===== config.mk =====
export PLATFORM = asap7
export DESIGN_NAME = sat_counter
export DESIGN_NICKNAME = d
export VERILOG_FILES = /design/src/rtl/counter_checker_sat_counter.sv
export SDC_FILE = /design/constraint.sdc
export NUM_CORES = 1
export LEC_CHECK = 0
export BUFFER_PORTS_ARGS = -buffer_cell BUFx2_ASAP7_75t_R
export CAP_MARGIN = 10
export CORE_AREA = 1 1 5.1 5.3
export CORNER = BC
export CTS_BUF_LIST = BUFx8_ASAP7_75t_R
export DETAILED_ROUTE_END_ITERATION = 8
export DIE_AREA = 0 0 6.1 6.3
export GPL_TIMING_DRIVEN = 0
export PLACE_DENSITY = 0.54
export SETUP_SLACK_MARGIN = 50.0
export SLEW_MARGIN = 40
export SYNTH_ARGS = -nofsm -noshare
export SYNTH_HDL_FRONTEND = slang
export SYNTH_SLANG_ARGS = --single-unit

===== constraint.sdc =====
# times in ps, capacitances in fF
create_clock -name clk -period 425 [get_ports clk]
set_input_delay 0 -clock clk [delete_from_list [all_inputs] [get_ports clk]]
set_output_delay 0 -clock clk [all_outputs]
set_load 1 [all_outputs]

===== src/rtl/counter_checker_sat_counter.sv =====
// Saturating up-counter with synchronous active-low clear.
module sat_counter #(
    parameter int unsigned W = 8
) (
    input  logic         clk,
    input  logic         clr_n,
    input  logic         inc,
    output logic [W-1:0] count
);

    always_ff @(posedge clk) begin
        if (!clr_n) begin
            count <= '0;
        end else if (inc && (count != '1)) begin
            count <= count + W'(1);
        end
    end

endmodule


==> results.py, run 1 <==
metrics = {
    "route": {
        "dr.max_layer_used": "M5",
        "wl_m4_um": 14,
        "wl_m2_um": 35,
        "drc": 0,
        "vias_per_cell": 4.82,
        "postRouteWirelength_um": 95,
        "postRouteAntennaNets": 0,
        "wl_per_cell_um": 1.07,
        "m3_wirelength_um": 43,
        "first_pass_iters": 2,
        "drtIter0Drc": 1,
        "vias": 429,
    },
    "worst_setup_path": {
        "cp_cell_sequence": "OR2x2, OR4x1, OR3x1, OA211x2",
        "start_kind": "register",
        "slowest_delay_ps": 48,
        "cp.required_ps": 452,
        "critPathSlowestCell": "DFFHQNx1",
        "reg2reg_slack_ps": 263,
        "r2r-start": "count[3]",
        "crit_family": "simple AND/OR/NAND/NOR gates",
        "reg2reg_to": "count[6]",
        "critPathCaptureType": "register",
        "worst-setup-path-type": "register to register",
        "critPathArrivalTime_ps": 189,
        "critPathBufInv": 0,
        "crit_fanout": 5,
        "worst_r2r_path_depth": 4,
    },
    "final_layout": {
        "largest_reg_flops": 8,
        "post_route_cells_drive_above_1_share": 0.390,
        "final_nets": 64,
        "syn_to_final_growth_pct": 40.8,
        "fillers": 90,
        "reg_top3": "count x8",
        "antenna_cells": 0,
        "design_area_um2": 7.84,
        "top_register": "count",
        "layout.cells.non_filler": 89,
    },
    "placed_design": {
        "numPortBuffers": 10,
        "gp_congestion": 0.463,
        "dp_cells": 84,
        "place_area_um2": 7.17,
        "dp_hpwl_um": 74.2,
    },
    "sta": {
        "tightest_slew_ps": 39.8,
        "grt_setup_unrepaired": "false",
        "hold_viol_final": 0,
        "fin_crit_sh": 0.381,
        "final.setup.tns_ps": 0,
        "worst_clock_skew_ps": 0.562,
        "finalCriticalPeriod_ps": 162,
        "slew_headroom": 0.876,
        "finalSetupViolations": 0,
        "drv_slew": 0,
        "max_freq_ghz": 6.17,
    },
    "logic_synthesis": {
        "synthArstFlopShare": 0,
        "synth_fp_nets": 47,
        "postSynthCellCount": 44,
        "synth-simple-area-share": 0.275,
        "ys.flop_type": "DFFHQNx1",
        "yosysUniqueCellTypes": 16,
        "syn-cell-area_um2": 5.57,
        "synthXorXnorAreaFrac": 0.0288,
        "synth_compound_area_frac": 0.199,
        "ys_warn_count": 1,
        "synth_area_per_cell_um2": 0.127,
        "synth-seq-cells": 8,
        "synthAdderAreaFrac": 0,
        "synth_comb_area_leader": "simple AND/OR/NAND/NOR gates",
        "ys_seq_area_frac": 0.419,
    },
    "floorplan": {
        "dieArea_um2": 38.4,
        "std_cell_rows": 15,
        "dieHeight_um": 6.30,
        "die_x_um": 6.10,
        "initial_core_util": 0.340,
        "io_pins": 11,
        "core_area_um2": 16.4,
    },
    "clock_network": {
        "clock_latency_ps": 31,
        "cts_tree": "done",
        "cts_sinks": 8,
        "clkTransAtPathRegs_ps": 7,
        "ctsResizeCount": 0,
        "htreeDepth": 1,
        "cts_root_buf": "BUFx8",
        "cts_made_buffers": 3,
        "cts_buffer_depth": 2,
    },
    "power": {
        "power_density_nw_per_um2": 9810,
        "p_total_mw": 0.0769,
        "p_leak_nw": 4.38,
        "peakVddDrop_uv": 2020,
    },
    "hold_path": {
        "hold_start": "clr_n",
        "hold_depth": 3,
        "min_path_type": "primary input to register",
        "holdPathEnd": "count[4]",
    },
    "global_route": {
        "grt_pass1_wl_um": 156,
        "grt.overflow.total": 0,
        "grtUsageTotal": 0.0348,
        "grt_max_degree": 8,
        "grt_pass1_vias": 426,
    },
    "run_status": {
        "status": "completed",
    },
    "job": {
        "cap_violations": 0,
    },
}
-- Yosys cell counts (2+ instances only) --
| master | n | area (um^2) |
|---|---|---|
| AND2x2 | 2 | 0.175 |
| AND4x1 | 2 | 0.204 |
| AO21x1 | 2 | 0.175 |
| AOI211x1 | 2 | 0.350 |
| DFFHQNx1 | 8 | 2.33 |
| INVx1 | 10 | 0.437 |
| NOR2x1 | 3 | 0.262 |
| OA211x2 | 3 | 0.350 |
| OR2x2 | 2 | 0.175 |
| OR3x1 | 3 | 0.262 |
| OR4x1 | 2 | 0.204 |
-- layer usage --
| metal | up-vias | track usage |
|---|---|---|
| M7 | - | 0 |
| M6 | 0 | 0 |
| M5 | 0 | 0.0239 |
| M4 | 6 | 0.0321 |
| M3 | 19 | 0.0545 |
| M2 | 225 | 0.0658 |
| M1 | 179 | - |
-- cell families (layout without fill, tap and decap cells) --
family / Yosys count / in the layout
XOR/XNOR: 1 / 1
AO/OA/AOI/OAI: 9 / 9
buffers and inverters: 10 / 25
AND/OR/NAND/NOR: 16 / 16
flip-flops: 8 / 8
-- per-stage QoR --
step	hold slack, ps	setup slack, ps	utilization
6_report	2.58	263	0.478
2_1_floorplan	2.95	264	-
4_1_cts	2.35	263	0.478
5_1_grt	3.30	260	0.478
3_5_place_dp	23.7	259	0.437
3_3_place_gp	23.6	259	0.437
-- worst max path at each step --
| stage | start | end | slack (ps) | cells after the start |
|---|---|---|---|---|
| after floorplan | count[3] | count[6] | 264 | 4 |
| after global placement | count[3] | count[6] | 259 | 4 |
| after detailed placement | count[3] | count[6] | 259 | 4 |
| after CTS | count[3] | count[6] | 263 | 4 |
| after global routing | count[3] | count[6] | 260 | 4 |
| final | count[3] | count[6] | 263 | 4 |
-- timing repair --
action,in CTS,in global routing
hold buffers,2,0
setup buffers,0,0
hold endpoints to repair,6,0
-- tightest hold or removal path, stage by stage --
cell	delay (ps)
BUFx2	10
BUFx2	17
AND2x2	16
-- layout by cell type (no fill, tap or decap), drive strengths merged --
| cell | instances |
|---|---|
| AND2 | 2 |
| AND3 | 1 |
| AND4 | 2 |
| AO21 | 2 |
| AOI21 | 1 |
| AOI211 | 2 |
| BUF | 15 |
| DFFHQN | 8 |
| INV | 10 |
| NOR2 | 3 |
| NOR3 | 1 |
| OA211 | 3 |
| OAI21 | 1 |
| OR2 | 2 |
| OR3 | 3 |
| OR4 | 2 |
| XNOR2 | 1 |
-- where the power goes --
part	leakage, nW	internal (mW)	switching (mW)
combinational	2.61	0.00226	0.00213
sequential	1.31	0.0295	0.000903
clock	0.457	0.0318	0.0104
-- area by class of cell --
cell class / count / area (um^2) / area share
clock buffers: 3 / 0.525 / 0.0669
inverters: 10 / 0.437 / 0.0558
multi-input cells: 26 / 2.80 / 0.357
flip-flops and latches: 8 / 2.33 / 0.297
well taps: 30 / 0.875 / 0.112
repair buffers: 12 / 0.875 / 0.112
(Power assumes the default switching activity.)
==> inputs of run 2 (changes only) <==
Settings changed: PLACE_DENSITY 0.54 to 0.56.
Clock period 425 ps to 140 ps, I/O delays scaled along.
==> results.py, run 2 (synthesis gave the netlist of run 1 again) <==
metrics = {
    "floorplan": {
        "initial_core_util": 0.340,
        "dieArea_um2": 38.4,
        "dieHeight_um": 6.30,
        "std_cell_rows": 15,
        "io_pins": 11,
        "core_area_um2": 16.4,
        "die_x_um": 6.10,
    },
    "final_layout": {
        "post_route_cells_drive_above_1_share": 0.667,
        "syn_to_final_growth_pct": 77.5,
        "final_common_cell": "BUFx3",
        "antenna_cells": 0,
        "mostFrequentLayoutCells": "BUFx3 (23), DFFHQNx1 (6), BUFx2 (6)",
        "top_register": "count",
        "final_nets": 83,
        "final_core_util": 0.603,
        "reg_top3": "count x8",
        "largest_reg_flops": 8,
        "design_area_um2": 9.89,
    },
    "route": {
        "postRouteAntennaNets": 0,
        "vias_per_cell": 4.93,
        "vias": 532,
        "wl_per_cell_um": 1.13,
        "postRouteWirelength_um": 122,
        "first_pass_iters": 2,
        "drtIter0Drc": 18,
        "drc": 0,
    },
    "power": {
        "p_leak_nw": 7.91,
        "p_total_mw": 0.241,
        "switching_power_mw": 0.0438,
        "seqPwrFrac": 0.375,
        "pwr-share-comb": 0.088,
        "swShare": 0.181,
        "p_int_mw": 0.198,
        "peakVddDrop_uv": 6240,
        "clock_power_share": 0.536,
        "power_density_nw_per_um2": 24400,
    },
    "clock_network": {
        "clock_latency_ps": 31,
        "cts_made_buffers": 3,
        "cts_tree": "done",
        "cts_buffer_depth": 2,
        "htreeDepth": 1,
        "cts_root_buf": "BUFx8",
        "cts_sinks": 8,
        "clkTransAtPathRegs_ps": 8,
    },
    "sta": {
        "finalCriticalPeriod_ps": 143,
        "drv_slew": 0,
        "final.setup.tns_ps": -5.08,
        "worst_clock_skew_ps": 0.537,
        "setup_ws_ps": -3.28,
        "max_freq_ghz": 6.98,
        "finalSetupViolations": 2,
        "tightest_slew_ps": 25.0,
        "slew_headroom": 0.922,
        "hold_viol_final": 0,
        "grt_setup_unrepaired": "true",
        "fin_crit_sh": 1.02,
    },
    "placed_design": {
        "place_area_um2": 7.17,
        "gp_congestion": 0.466,
        "dp_hpwl_um": 76.7,
        "numPortBuffers": 10,
    },
    "hold_path": {
        "min_path_type": "primary input to register",
        "hold_start": "clr_n",
    },
    "worst_setup_path": {
        "critPathCaptureType": "register",
        "critPathArrivalTime_ps": 171,
        "r2r-start": "count[1]",
        "cp.required_ps": 168,
        "crit_fanout": 3,
        "start_kind": "register",
        "worst-setup-path-type": "register to register",
        "crit_path_start": "count[1]",
    },
    "global_route": {
        "grt_pass1_vias": 525,
        "grtUsageTotal": 0.0443,
        "grt.overflow.total": 0,
        "grt_pass1_wl_um": 208,
        "grt_max_degree": 8,
    },
    "job": {
        "cap_violations": 0,
    },
    "run_status": {
        "status": "finished with violations",
        "violations": "negative setup slack",
    },
}
## run 2: stage by stage
step           instances  hold slack, ps  worst slack (ps)
2_1_floorplan         44            2.15             -18.4
3_3_place_gp          84            22.3             -23.5
3_5_place_dp          84            22.4             -23.0
4_1_cts              104            1.24             -5.17
5_1_grt              108            1.66             -5.06
6_report             108            1.73             -3.28
## run 2: cell type report
type,instances,area (um^2)
tap,30,0.875
sequential,8,2.36
timing repair buffer,31,2.74
multi-input combinational,26,2.81
inverter,10,0.569
fill,92,6.52
clock buffer,3,0.525
## run 2: critical path: stages (launching register included)
cell and delay (ps):
DFFHQNx2 41, OR2x2 19, OR4x1 31, OR3x1 25, OA211x2 23
## run 2: metal layers
metal	GRT usage	routed length, um	share of wire
M6	0	0	0
M4	0.0333	12	0.098
M3	0.0862	61	0.50
M2	0.0769	44	0.36
M7	0	0	0
M5	0.0218	4	0.033
## run 2: timing repair
| action | in CTS | in global routing |
|---|---|---|
| endpoints found under the setup margin | 16 | 16 |
| gates resized for setup | 19 | 2 |
| setup buffers | 15 | 4 |
| hold buffers | 2 | 0 |
| pin swaps | 7 | 3 |
| hold endpoints to repair | 6 | 0 |
## run 2: worst paths after layout
kind / endpoint / slack (ps) / depth (start not counted)
setup / recovery: count[6] / -3 / 4
hold / removal: count[4] / 2 / 3
setup reg to reg: count[6] / -3 / 4
hold reg to reg: count[7] / 59 / 3
## run 2: power by group through the flow
stage	sequential [mW]	clock, mW	combinational, mW
2_1_floorplan	0.0936	0	0.00708
3_3_place_gp	0.0939	0	0.0123
3_5_place_dp	0.0939	0	0.0124
4_1_cts	0.0906	0.130	0.0212
5_1_grt	0.0906	0.136	0.0223
6_report	0.0906	0.129	0.0214
==> inputs of run 3 (changes only) <==
Settings changed: CTS_CLUSTER_DIAMETER from default to 8, PLACE_DENSITY 0.56 to 0.54, SKIP_CTS_REPAIR_TIMING from default to 1.
Clock period 140 ps to 150 ps, I/O delays scaled along.
==> results.py, run 3 (synthesis gave the netlist of run 1 again) <==
metrics = {
    "floorplan": {
        "dieArea_um2": 38.4,
        "initial_core_util": 0.340,
        "dieHeight_um": 6.30,
        "core_area_um2": 16.4,
        "io_pins": 11,
        "die_x_um": 6.10,
        "std_cell_rows": 15,
    },
    "sta": {
        "grt_setup_unrepaired": "true",
        "fin_crit_sh": 1.01,
        "finalCriticalPeriod_ps": 152,
        "slew_headroom": 0.909,
        "max_freq_ghz": 6.59,
        "finalHoldWorstSlack_ps": 1.39,
        "drv_slew": 0,
        "tightest_slew_ps": 29.2,
        "setup_ws_ps": -1.77,
        "worst_clock_skew_ps": 0.526,
        "hold_viol_final": 0,
        "finalSetupViolations": 1,
    },
    "route": {
        "vias_per_cell": 4.63,
        "vias": 482,
        "postRouteWirelength_um": 112,
        "first_pass_iters": 3,
        "drtIter0Drc": 12,
        "postRouteAntennaNets": 0,
        "drc": 0,
        "wl_per_cell_um": 1.08,
    },
    "final_layout": {
        "syn_to_final_growth_pct": 69.4,
        "antenna_cells": 0,
        "final_common_cell": "BUFx3",
        "top_register": "count",
        "mostFrequentLayoutCells": "BUFx3 (21), INVx1 (7), DFFHQNx1 (5), BUFx2 (5)",
        "largest_reg_flops": 8,
        "final_core_util": 0.575,
        "post_route_cells_drive_above_1_share": 0.608,
        "reg_top3": "count x8",
        "final_nets": 79,
    },
    "global_route": {
        "grt_pass1_wl_um": 151,
        "grt_pass1_vias": 401,
        "grt_max_degree": 8,
        "grt.overflow.total": 0,
        "grtUsageTotal": 0.0318,
    },
    "worst_setup_path": {
        "start_kind": "register",
        "critPathCaptureType": "register",
        "worst-setup-path-type": "register to register",
        "slowest_delay_ps": 46,
        "crit_fanout": 4,
        "cp.required_ps": 172,
        "critPathSlowestCell": "DFFHQNx2",
        "critPathArrivalTime_ps": 174,
        "cp_cell_sequence": "OR2x2, OR4x1, BUFx3, OAI21x1, OA211x2",
    },
    "clock_network": {
        "cts_root_buf": "BUFx8",
        "cts_made_buffers": 3,
        "clock_latency_ps": 31,
        "cts_buffer_depth": 2,
        "cts_sinks": 8,
        "clkTransAtPathRegs_ps": 8,
        "htreeDepth": 1,
        "cts_tree": "done",
    },
    "placed_design": {
        "dp_hpwl_um": 72.2,
        "numPortBuffers": 10,
        "gp_congestion": 0.471,
    },
    "run_status": {
        "violations": "negative setup slack",
        "status": "finished with violations",
    },
    "job": {
        "cap_violations": 0,
    },
    "power": {
        "peakVddDrop_uv": 5720,
        "p_leak_nw": 7.12,
        "power_density_nw_per_um2": 24000,
    },
    "hold_path": {
        "min_path_type": "primary input to register",
    },
}
run 3: changes by cell type in the layout (fill, tap and decap cells not counted), sizes merged:
cell / previous run / this run
BUF: 34 / 30
run 3: critical path, delay by kind of cell (launching register included):
family / cells / cell delay (ps)
buf+inv: 1 / 16
flops: 1 / 46
compound gates: 2 / 28
simple gates: 2 / 52
run 3: path summary, 6_finish.rpt:
path	from	end	slack [ps]	cells after the start
worst max-delay path	count[3]	count[6]	-2	5
worst min-delay path	clr_n	count[4]	1	3
worst max register to register	count[3]	count[6]	-2	5
worst min register to register	count[7]	count[7]	50	2
run 3: per-stage QoR:
| step | setup TNS (ps) | cell area, um^2 | power [mW] | setup slack (ps) | instances |
|---|---|---|---|---|---|
| finish | -1.77 | 9.43 | 0.227 | -1.77 | 104 |
| detailed placement | -22.5 | 7.17 | 0.0991 | -12.6 | 84 |
| global route | -7.29 | 9.43 | 0.231 | -4.76 | 104 |
| CTS | -14.4 | 7.70 | 0.219 | -9.51 | 87 |
| global placement | -24.5 | 7.17 | 0.0993 | -13.8 | 84 |
| floorplan | -8.75 | 5.57 | 0.0940 | -8.36 | 44 |
run 3: area by class of cell:
class                           instances  area (um^2)
Fill cell                             104         6.97
Multi-Input combinational cell         26         2.81
Sequential cell                         8         2.38
Timing Repair Buffer                   27         2.35
Tap cell                               30        0.875
Clock buffer                            3        0.525
Inverter                               10        0.496
run 3: per-layer routing:
metal | global-route usage | routed length (um) | vias up
M1 | - | - | 209
M2 | 0.0648 | 41 | 240
M3 | 0.0529 | 52 | 29
M4 | 0.0310 | 17 | 4
M5 | 0.0109 | 1 | 0
M6 | 0 | 0 | 0
M7 | 0 | 0 | -
run 3: power breakdown:
| part | internal, mW | switching (mW) | total [mW] |
|---|---|---|---|
| sequential | 0.0837 | 0.00178 | 0.0855 |
| clock | 0.0901 | 0.0310 | 0.121 |
| combinational | 0.0116 | 0.00850 | 0.0201 |
